$ cat config.mk
export PLATFORM = ihp-sg13g2
export DESIGN_NAME = x_mem_responder
export DESIGN_NICKNAME = d
export VERILOG_FILES = /design/src/rtl/x_mem_responder.sv
export SDC_FILE = /design/constraint.sdc
export NUM_CORES = 1
export LEC_CHECK = 0
export BUFFER_PORTS_ARGS = -buffer_cell sg13g2_buf_2
export CAP_MARGIN = 20
export CORE_ASPECT_RATIO = 0.75
export CORE_UTILIZATION = 53
export CTS_BUF_LIST = sg13g2_buf_4
export DETAILED_ROUTE_END_ITERATION = 8
export PLACE_DENSITY = 0.84
export SLEW_MARGIN = 10
export SYNTH_ARGS = -nofsm -noshare
export SYNTH_HDL_FRONTEND = slang
export SYNTH_SLANG_ARGS = --single-unit
$ cat constraint.sdc
create_clock -name clk_i -period 1.2 [get_ports clk_i]
set_input_delay 0.3 -clock clk_i [delete_from_list [all_inputs] [get_ports clk_i]]
set_output_delay 0.3 -clock clk_i [all_outputs]
set_load 0.02 [all_outputs]
$ cat src/rtl/x_mem_responder.sv
// Coprocessor memory-interface responder: turns x_mem requests into single-beat data-bus
// transactions and returns in-order results. Define FPU_SS_MEM_MISALIGN_EXC_EN to fault misaligned accesses.
package x_mem_responder_pkg;
  localparam int X_ID_W = 4;

  typedef enum logic [1:0] {
    SIZE_BYTE   = 2'd0,
    SIZE_HALF   = 2'd1,
    SIZE_WORD   = 2'd2,
    SIZE_DOUBLE = 2'd3
  } mem_size_e;

  typedef struct packed {
    logic [X_ID_W-1:0] id;
    logic [31:0]       addr;
    logic [1:0]        mode;
    mem_size_e         size;
    logic              we;
    logic [31:0]       wdata;
    logic              last;
    logic              spec;
  } x_mem_req_t;

  typedef struct packed {
    logic       exc;
    logic [5:0] exccode;
    logic       dbg;
  } x_mem_resp_t;

  typedef struct packed {
    logic [X_ID_W-1:0] id;
    logic [31:0]       rdata;
    logic              err;
    logic              dbg;
  } x_mem_result_t;
endpackage

module x_mem_responder
  import x_mem_responder_pkg::*;
#(
  parameter int X_ID_WIDTH = X_ID_W,
  parameter int DEPTH      = 2
) (
  input  logic          clk_i,
  input  logic          rst_ni,
  input  logic          x_mem_valid_i,
  output logic          x_mem_ready_o,
  input  x_mem_req_t    x_mem_req_i,
  output x_mem_resp_t   x_mem_resp_o,
  output logic          x_mem_result_valid_o,
  output x_mem_result_t x_mem_result_o,
  output logic          data_req_o,
  input  logic          data_gnt_i,
  output logic [31:0]   data_addr_o,
  output logic          data_we_o,
  output logic [3:0]    data_be_o,
  output logic [31:0]   data_wdata_o,
  input  logic          data_rvalid_i,
  input  logic [31:0]   data_rdata_i,
  input  logic          data_err_i
);

  typedef enum logic {IDLE, BUS_REQ} state_e;

  localparam int PTR_W = (DEPTH > 1) ? $clog2(DEPTH) : 1;
  typedef logic [PTR_W-1:0] ptr_t;
  typedef logic [PTR_W:0]   cnt_t;

  typedef struct packed {
    logic [X_ID_WIDTH-1:0] id;
    logic [1:0]            off;
    mem_size_e             size;
    logic                  we;
  } entry_t;

  state_e      state_q;
  logic        out_of_reset_q;
  entry_t      pend_q;
  entry_t      fifo_q [DEPTH];
  ptr_t        wptr_q, rptr_q;
  cnt_t        count_q;

  logic [1:0]  req_off;
  logic        is_double, misaligned, fault, full, bus_accept, push, pop;
  logic [3:0]  req_be;
  logic [31:0] req_wdata;
  entry_t      head;
  logic [31:0] rd_shift, load_rdata;

  // mode, last and spec have no effect on the transaction.
  logic unused_req_fields;
  assign unused_req_fields = ^{x_mem_req_i.mode, x_mem_req_i.last, x_mem_req_i.spec};

  always_comb begin
    // NOTE: every always_comb output gets a default first so no path infers a latch.
    req_off      = x_mem_req_i.addr[1:0];
    is_double    = (x_mem_req_i.size == SIZE_DOUBLE);
`ifdef FPU_SS_MEM_MISALIGN_EXC_EN
    misaligned   = ((x_mem_req_i.size == SIZE_HALF) && req_off[0]) ||
                   ((x_mem_req_i.size == SIZE_WORD) && (req_off != 2'b00));
`else
    misaligned   = 1'b0;
`endif
    fault        = is_double | misaligned;
    full         = (count_q == cnt_t'(DEPTH));

    case (x_mem_req_i.size)
      SIZE_BYTE: req_be = 4'b0001 << req_off;
      SIZE_HALF: req_be = 4'b0011 << req_off;
      default:   req_be = 4'b1111;
    endcase
    req_wdata    = x_mem_req_i.wdata << {req_off, 3'b000};

    // out_of_reset_q keeps ready low while rst_ni is asserted even if valid is high.
    x_mem_ready_o = out_of_reset_q && (state_q == IDLE) && x_mem_valid_i && !full;
    bus_accept    = x_mem_ready_o && !fault;

    x_mem_resp_o = '0;
    if (x_mem_ready_o && fault) begin
      x_mem_resp_o.exc     = 1'b1;
      x_mem_resp_o.exccode = x_mem_req_i.we ? (is_double ? 6'd7 : 6'd6)
                                            : (is_double ? 6'd5 : 6'd4);
    end

    push = (state_q == BUS_REQ) && data_gnt_i;
    pop  = data_rvalid_i && (count_q != '0);
  end

  always_comb begin
    head     = fifo_q[rptr_q];
    rd_shift = data_rdata_i >> {head.off, 3'b000};
    case (head.size)
      SIZE_BYTE: load_rdata = {24'b0, rd_shift[7:0]};
      SIZE_HALF: load_rdata = {16'b0, rd_shift[15:0]};
      default:   load_rdata = rd_shift;
    endcase
    if (head.we) load_rdata = '0;
  end

  // Request FSM; bus outputs are registered and held until the grant.
  always_ff @(posedge clk_i or negedge rst_ni) begin
    // NOTE: sequential state uses non-blocking assignments only, so every flop samples pre-edge values.
    if (!rst_ni) begin
      state_q        <= IDLE;
      out_of_reset_q <= 1'b0;
      pend_q         <= '0;
      data_req_o     <= 1'b0;
      data_addr_o    <= '0;
      data_we_o      <= 1'b0;
      data_be_o      <= '0;
      data_wdata_o   <= '0;
    end else begin
      out_of_reset_q <= 1'b1;
      unique case (state_q)
        IDLE: begin
          if (bus_accept) begin
            state_q      <= BUS_REQ;
            data_req_o   <= 1'b1;
            data_addr_o  <= {x_mem_req_i.addr[31:2], 2'b00};
            data_we_o    <= x_mem_req_i.we;
            data_be_o    <= req_be;
            data_wdata_o <= req_wdata;
            pend_q.id    <= X_ID_WIDTH'(x_mem_req_i.id);
            pend_q.off   <= req_off;
            pend_q.size  <= x_mem_req_i.size;
            pend_q.we    <= x_mem_req_i.we;
          end
        end
        BUS_REQ: begin
          if (data_gnt_i) begin
            state_q    <= IDLE;
            data_req_o <= 1'b0;
          end
        end
        default: state_q <= IDLE;
      endcase
    end
  end

  always_ff @(posedge clk_i or negedge rst_ni) begin
    if (!rst_ni) begin
      wptr_q  <= '0;
      rptr_q  <= '0;
      count_q <= '0;
    end else begin
      if (push) wptr_q <= wptr_q + ptr_t'(1);
      if (pop)  rptr_q <= rptr_q + ptr_t'(1);
      if (push && !pop)      count_q <= count_q + cnt_t'(1);
      else if (pop && !push) count_q <= count_q - cnt_t'(1);
    end
  end

  // NOTE: the entry storage is not reset; the pointers and count alone define which entries are valid.
  always_ff @(posedge clk_i) begin
    if (push) fifo_q[wptr_q] <= pend_q;
  end

  always_ff @(posedge clk_i or negedge rst_ni) begin
    if (!rst_ni) begin
      x_mem_result_valid_o <= 1'b0;
      x_mem_result_o       <= '0;
    end else begin
      x_mem_result_valid_o <= pop;
      if (pop) begin
        x_mem_result_o.id    <= X_ID_W'(head.id);
        x_mem_result_o.rdata <= load_rdata;
        x_mem_result_o.err   <= data_err_i;
        x_mem_result_o.dbg   <= 1'b0;
      end
    end
  end

endmodule

; After elaboration in Yosys (flattened, before gate mapping)
; Memories as Yosys holds them, arrays and structs flattened.
; Index checks and enable logic that the tools add are counted.
[classes]
addsub = 4
eq_ne = 6
n_shift = 4
n_mux = 17
n_bitwise = 1
reduce_logical = 19
[op_table]
columns = cell, n
row1 = one-hot mux 32 bit (2 select lines), 1
row2 = 2-to-1 mux 32 bit, 1
row3 = left shift 32 x 5 -> 32 bit, 1
row4 = right shift 32 x 5 -> 32 bit, 1
row5 = logical AND 1 bit, 9
row6 = 2-to-1 mux 1 bit, 8
row7 = one-hot mux 4 bit (2 select lines), 1
row8 = 2-to-1 mux 7 bit, 1
row9 = 2-to-1 mux 2 bit, 3
row10 = "== test 2 x 1 -> 1 bit, second input constant", 2
row11 = "== test 2 bit, second input constant", 2
row12 = logical NOT 1 bit, 4
row13 = logical NOT 2 bit, 2
row14 = "!= test 2 bit, second input constant", 2
row15 = one-hot mux 1 bit (2 select lines), 2
row16 = AND reduction 2 bit, 2
row17 = nonzero test 2 bit, 2
row18 = "left shift 1 x 2 -> 4 bit, first input constant", 1
row19 = "left shift 2 x 2 -> 4 bit, first input constant", 1
row20 = "adder 1 bit, second input constant", 2
row21 = "adder 2 x 1 -> 2 bit, second input constant", 1
row22 = "subtractor 2 x 1 -> 2 bit, second input constant", 1
row23 = NOT 1 bit, 1
[word_totals]
ff_bits = 120
mem_bits_rw = 18
in_bits = 113
output_inout_bits = 118
mem_count = 1
[mem_list]
columns = memory, depth, width, rd, rd_clocked_by_memory_dff, write_ports, line
row1 = fifo_q, 2, 9, 1, 0, 1, 79  ; entry_t fifo_q [DEPTH];

; Longest topological paths before layout
; Gate-level depths: netlist (run 1).
[depth]
depth_word = 7
mapped_depth = 7
ltp_nobuf = 5

; Worst setup path before layout (run 1)
; No wires, ideal clock.
[synth_path]
path_kind = input to output
startpoint = in x_mem_valid_i
endpoint = out x_mem_resp_o[2] in the netlist's numbering
arrival_time_ns = 0.927
setup_slack_ns = -0.027
path_stages = 4
cell_sequence = nand3b_1 -> nand2b_1 -> nor2_1 -> and2_1
[synth_lines]
columns = element, line
row1 = start: declaration, 46  ; input logic x_mem_valid_i,
row2 = end: declaration, 49  ; output x_mem_resp_t x_mem_resp_o,

==> flow_summary.yaml, run 1 <==
worst_setup_path:
  r2r_start: "rptr_q"
  crit_arrival_ns: 1.13
  cp-end-kind: "output pin"
  worstPathRequired_ns: 0.90
  cp-endpoint: "x_mem_resp_o[1]"
  startpoint_type: "flip-flop"
  critPathMaxFanout: 3
  r2r_end: "x_mem_result_o[9]"
  rr_worst_depth: 5
  path_class: "flip-flop to output pin"
  r2r_setup_slack_ns: 0.06
  startpoint: "state_q"
yosys:
  postSynthAreaPerCell_um2: 20.3
  synth.most_common_cell: "dfrbpq_1"
  synth_cells: 580
  yosysTopAreaCell: "dfrbpq_1"
  ys_seq_area_share_pct: 57.5
  ys_seq_elements: 138
  synth_top_area_share_pct: 57.5
  syn_area_um2: 11800
  synth.distinct_cells: 30
  synth.top_cells.by_count: "138 x dfrbpq_1, 107 x mux2_1, 82 x nand2_1"
  ys.flop_type: "dfrbpq_1"
  yosysWarnings: 1
  netlist_top_cells_area: "dfrbpq_1 58%, mux2_1 17%, nand2_1 5.1%"
sta:
  fmax_mhz: 699
  worst_pin_slew_ns: 0.251
  drv_fanout: 1
  skew_ns: 0.0136
  period_share_pct: 119
  fin_setup_tns_ns: -1.04
  layout_min_cycle_time_ns: 1.43
  drv_slew: 0
  whs_ns: 0.0755
  hold_viol_final: 0
  rsz0062_at_grt: "yes"
  finalWorstSetupSlack_ns: -0.231
  setup_violations: 5
  slew_headroom_pct: 90.0
placement:
  io_buffers: 219
  dp_slack_ns: -0.0527
  place_congestion: 0.614
  dp_hpwl_um: 21900
power_and_ir_drop:
  p_per_area_nw_per_um2: 1040
  seqPwrFrac_pct: 55.4
  p_comb_share_pct: 27.3
  p_switching_mw: 4.06
  p_int_mw: 11.7
  switching_share_pct: 25.7
  leakage_nw: 501
  ir_drop_mv: 16.3
  power_frac_clock_pct: 17.3
global_route:
  first_global_vias: 5690
  grt_pass1_wl_um: 40500
  grtUsageTotal_pct: 10.5
  grt-ovfl-total: 0
  antenna_found_initial: 0
  grt_start_max_net_pins: 17
run_status:
  status: "complete, but fails checks"
  violations: "max-fanout violations, negative setup slack"
die:
  die_w_um: 207
  dieArea_um2: 33900
  core_area_um2: 21400
  rows: 33
  ioPinCount: 231
  taps: 0
  initial_utilization_pct: 55.0
  die_h_um: 164
drt:
  wl_metal2_um: 14000
  drc_errors: 0
  drtIter0Drc: 363
  dr_wl_metal3_um: 12200
  routed_wl_um: 27000
  drtAntennaViolNets: 0
  routed_via_density: 5.74
  dr_total_vias: 5353
  wire_per_inst_um: 28.9
  wl_metal4_um: 713
  highest_layer: "Metal5"
  dr.pass1.iters: 5
clocking:
  clock-root-buffer: "buf_4"
  clock_path_buffers: 3
  worstSkewPairLatency_ns: 0.39
  clk_pin_slew_ns: 0.04
  clkSinkCount: 138
  numCtsBuffers: 49
  tritoncts: "done"
  htreeDepth: 5
finish:
  nets: 1038
  antenna_cells: 0
  drive_above_1_share_pct: 34.0
  syn_to_final_growth_pct: 29.0
  fin_util_pct: 70.9
min_path:
  min_path_type: "input port to flip-flop"
job:
  maxCapViolCount: 0
==> routing by layer <==
metal   up-vias  track usage (%)
Metal5        -                0
Metal4        2                0
Metal3      120             17.3
Metal2     2431             25.6
Metal1     2800                -
==> kinds of logic after synthesis <==
kind of cell / synth area share (%)
flip-flops: 57.5
AO/OA/AOI/OAI: 8.34
multiplexers: 16.5
XOR/XNOR: 0.494
AND/OR/NAND/NOR: 11.7
buffers and inverters: 5.29
other: 0.123
==> how the worst min path moves through the flow <==
stage	start	to	slack (ns)	cells past startpoint
after global routing	data_gnt_i	state_q	0.04	2
after detailed placement	x_mem_result_o[35]	x_mem_result_o[35]	0.28	2
after CTS	data_gnt_i	state_q	0.06	2
after floorplan	wptr_q	wptr_q	0.27	1
final	data_gnt_i	state_q	0.08	2
after global placement	x_mem_result_o[30]	x_mem_result_o[30]	0.27	2
==> per-stage QoR <==
stage	std cells	area [um^2]	total power [mW]
finish	933	15200	15.8
global route	933	15200	16.5
CTS	930	15100	15.8
detailed placement	868	14300	13.1
global placement	868	14300	12.9
floorplan	604	11900	11.5
==> cell type report <==
type	instances	area, um^2
clock buffer	49	711
timing repair buffer	318	2980
clock inverter	10	54.4
tie	26	189
inverter	19	105
multi-input combinational	373	4370
fill	973	6210
sequential	138	6760
==> critical path: stages, from the launching register on <==
cell and delay (ns):
dfrbpq_2 0.18, nand3b_1 0.13, nand2b_1 0.13, nor2_2 0.10, buf_2 0.11, buf_2 0.10
==> registers in the layout, summed over array words and instances (netlist names) <==
register,count
fifo_q,18
pend_q,9
data_wdata_o,32
state_q,1
count_q,2
data_req_o,1
rptr_q,1
out_of_reset_q,1
data_addr_o,30
x_mem_result_valid_o,1
data_be_o,4
wptr_q,1
x_mem_result_o,37
==> cell usage in the layout (no fill, tap or decap), types with 7 or more instances in the layout <==
| cell type | count |
|---|---|
| buf_1 | 61 |
| a21o_1 | 8 |
| tielo | 7 |
| inv_1 | 28 |
| mux2_1 | 107 |
| nand3_1 | 17 |
| dfrbpq_1 | 136 |
| buf_8 | 12 |
| nor2b_1 | 15 |
| buf_4 | 54 |
| o21ai_1 | 50 |
| a21oi_1 | 15 |
| tiehi | 19 |
| nand4_1 | 16 |
| nand2_1 | 82 |
| buf_2 | 240 |
| a22oi_1 | 20 |
| and2_1 | 10 |
==> timing repair <==
| action | CTS | global route |
|---|---|---|
| setup endpoints to repair | 10 | 31 |
| gates resized for setup | 6 | 7 |
| pin swaps | 2 | 1 |
| setup buffers | 3 | 3 |
| hold buffers | 0 | 0 |
==> power groups by stage <==
stage / Clock [mW] / Combinational [mW] / Sequential (mW)
4_1_cts: 2.75 / 4.28 / 8.76
2_1_floorplan: 0 / 2.29 / 9.22
6_report: 2.73 / 4.31 / 8.75
5_1_grt: 2.99 / 4.65 / 8.88
3_3_place_gp: 0 / 4.10 / 8.75
3_5_place_dp: 0 / 4.25 / 8.81
Note: power is estimated with default switching activity, not from simulation.
==> run 2: changes to the inputs <==
CELL_PAD_IN_SITES_DETAIL_PLACEMENT = 0   (was default)
CELL_PAD_IN_SITES_GLOBAL_PLACEMENT = 2   (was default)
CORE_UTILIZATION = 35   (was 53)
PLACE_DENSITY = default   (was 0.84)
PLACE_DENSITY_LB_ADDON = 0.1   (was default)
REMOVE_ABC_BUFFERS = 1   (was default)
==> run 2 against run 1 <==
The flow still finishes with violations (max-fanout violations, negative setup slack); maximum frequency increased by 2.0%; flip-flop and latch count unchanged; clock power hardly changed; via count shrank 3.3%; critical endpoint is now x_mem_resp_o[3]; power grew 0.82%; critical path depth unchanged; non-clock buffer count is 6 higher.
==> flow_summary.yaml, run 2 (synthesis results as in run 1) <==
worst_setup_path:
  r2r_end: "data_addr_o[8]"
  critPathMaxFanout: 3
  crit_arrival_ns: 1.10
  r2r_start: "state_q"
  rr_worst_depth: 7
  max_stage_delay_ns: 0.18
  r2r_setup_slack_ns: 0.06
  worstPathRequired_ns: 0.90
  path_class: "flip-flop to output pin"
  cp_common_cell: "buf_2"
  cp-end-kind: "output pin"
  startpoint_type: "flip-flop"
  slowest_stage: "dfrbpq_1"
  crit_chain: "nand3b_1 -> nand2b_1 -> nor2_2 -> buf_2 -> buf_2"
die:
  die_h_um: 194
  ioPinCount: 231
  rows: 41
  initial_utilization_pct: 35.9
  taps: 0
  dieArea_um2: 47800
  die_w_um: 247
  core_area_um2: 32700
sta:
  worst_pin_slew_ns: 0.276
  hold_viol_final: 0
  slew_headroom_pct: 89.0
  drv_fanout: 1
  fmax_mhz: 713
  layout_min_cycle_time_ns: 1.40
  period_share_pct: 117
  skew_ns: 0.00878
  setup_violations: 5
  fin_setup_tns_ns: -0.929
  finalWorstSetupSlack_ns: -0.203
  rsz0062_at_grt: "yes"
  drv_slew: 0
global_route:
  first_global_vias: 5910
  antenna_found_initial: 0
  grt_start_max_net_pins: 17
  grtUsageTotal_pct: 7.92
  grt-ovfl-total: 0
  grt_pass1_wl_um: 42900
clocking:
  worstSkewPairLatency_ns: 0.38
  clock-root-buffer: "buf_4"
  clk_pin_slew_ns: 0.04
  htreeDepth: 5
  cts-hold-fix-buffers: 0
  clock_path_buffers: 3
  clkSinkCount: 138
  tritoncts: "done"
  numCtsBuffers: 49
finish:
  syn_to_final_growth_pct: 31.1
  mostFrequentLayoutCells: "243 x buf_2, 137 x dfrbpq_1, 107 x mux2_1, 82 x nand2_1, 61 x buf_4"
  largest-register: "x_mem_result_o"
  drive_above_1_share_pct: 35.4
  antenna_cells: 0
  stdcell_area_um2: 15400
  instances_no_fill: 939
  final-seq-area_um2: 6760
  multi_input_area_um2: 4360
  reg_top3: "x_mem_result_o (37), data_wdata_o (32), data_addr_o (30)"
  n_fill_cell: 1991
  largest_reg_flops: 37
  mostFrequentLayoutCell: "buf_2"
  nets: 1044
drt:
  drtAntennaViolNets: 0
  dr.pass1.iters: 4
  wire_per_inst_um: 30.7
  routed_via_density: 5.51
  drtIter0Drc: 148
  dr_total_vias: 5178
  drc_errors: 0
  routed_wl_um: 28800
min_path:
  whs_endpoint: "state_q"
  min_path_type: "input port to flip-flop"
  worstHoldPathCells: 2
  min_from: "data_gnt_i"
power_and_ir_drop:
  ir_drop_mv: 56.3
  leakage_nw: 1170
  p_per_area_nw_per_um2: 1030
  seqPwrFrac_pct: 54.9
  p_switching_mw: 4.09
  finalPower_mw: 15.9
  switching_share_pct: 25.7
  p_comb_share_pct: 27.8
  p_int_mw: 11.8
  power_frac_clock_pct: 17.3
run_status:
  status: "complete, but fails checks"
  violations: "max-fanout violations, negative setup slack"
placement:
  dp_hpwl_um: 23100
  dp.cells: 876
  place_area_um2: 14500
  place_congestion: 0.589
  io_buffers: 219
job:
  maxCapViolCount: 0
run 2: cell count changes in the layout (fill, tap and decap cells not counted):
cell	change
buf_1	-11
buf_16	+2
buf_2	+3
buf_4	+7
buf_8	+5
dfrbpq_1	+1
dfrbpq_2	-1
nor2b_1	+1
nor2b_2	-1
run 2: repair_timing:
item                       CTS  global route
gates resized for setup      8            12
setup endpoints to repair    9           103
pin swaps                    1             2
setup buffers                4             5
run 2: cell type report:
cell class / instances / share of cell area (%)
multi-input combinational: 373 / 28.3
clock inverter: 10 / 0.353
sequential: 138 / 43.9
clock buffer: 49 / 4.61
inverter: 19 / 0.683
tie: 26 / 1.22
timing repair buffer: 324 / 21.0
run 2: how the worst max path moves through the flow:
stage	from	endpoint	slack (ns)	depth (start not counted)
detailed placement	x_mem_valid_i	data_wdata_o[9]	-0.11	9
finish	state_q	x_mem_resp_o[3]	-0.20	5
CTS	state_q	x_mem_resp_o[2]	-0.24	5
global route	state_q	x_mem_resp_o[3]	-0.34	5
floorplan	x_mem_valid_i	pend_q[4]	-2.26	3
global placement	x_mem_valid_i	data_wdata_o[2]	-0.07	8
run 2: metrics by stage:
step / setup WS (ns) / utilization, % / hold WS [ns]
2_1_floorplan: -2.26 / - / 0.272
3_3_place_gp: -0.0680 / 44.3 / 0.272
3_5_place_dp: -0.106 / 44.3 / 0.276
4_1_cts: -0.240 / 46.8 / 0.0591
5_1_grt: -0.339 / 47.1 / 0.0411
6_report: -0.203 / 47.1 / 0.0820
run 2: power by group through the flow:
stage          Combinational (mW)  Sequential (mW)  Clock [mW]
2_1_floorplan                2.00             9.26           0
3_3_place_gp                 4.38             8.80           0
3_5_place_dp                 4.44             8.82           0
4_1_cts                      4.47             8.77        2.81
5_1_grt                      4.83             8.88        3.04
6_report                     4.43             8.74        2.75
run 2: routing by layer:
layer	GRT usage (%)	routed length (um)	part of all wire (%)	vias to the layer above
Metal3	13.5	13100	46	25
Metal4	0	100	0.35	0
Metal1	-	-	-	2805
Metal2	18.8	15600	54	2348
Metal5	0	0	0	-
run 2: critical path: cells and delay by family, from the launching register on:
| family | cells | cell delay (ns) |
|---|---|---|
| AND/OR/NAND/NOR | 3 | 0.33 |
| buffers and inverters | 2 | 0.21 |
| flip-flops | 1 | 0.18 |
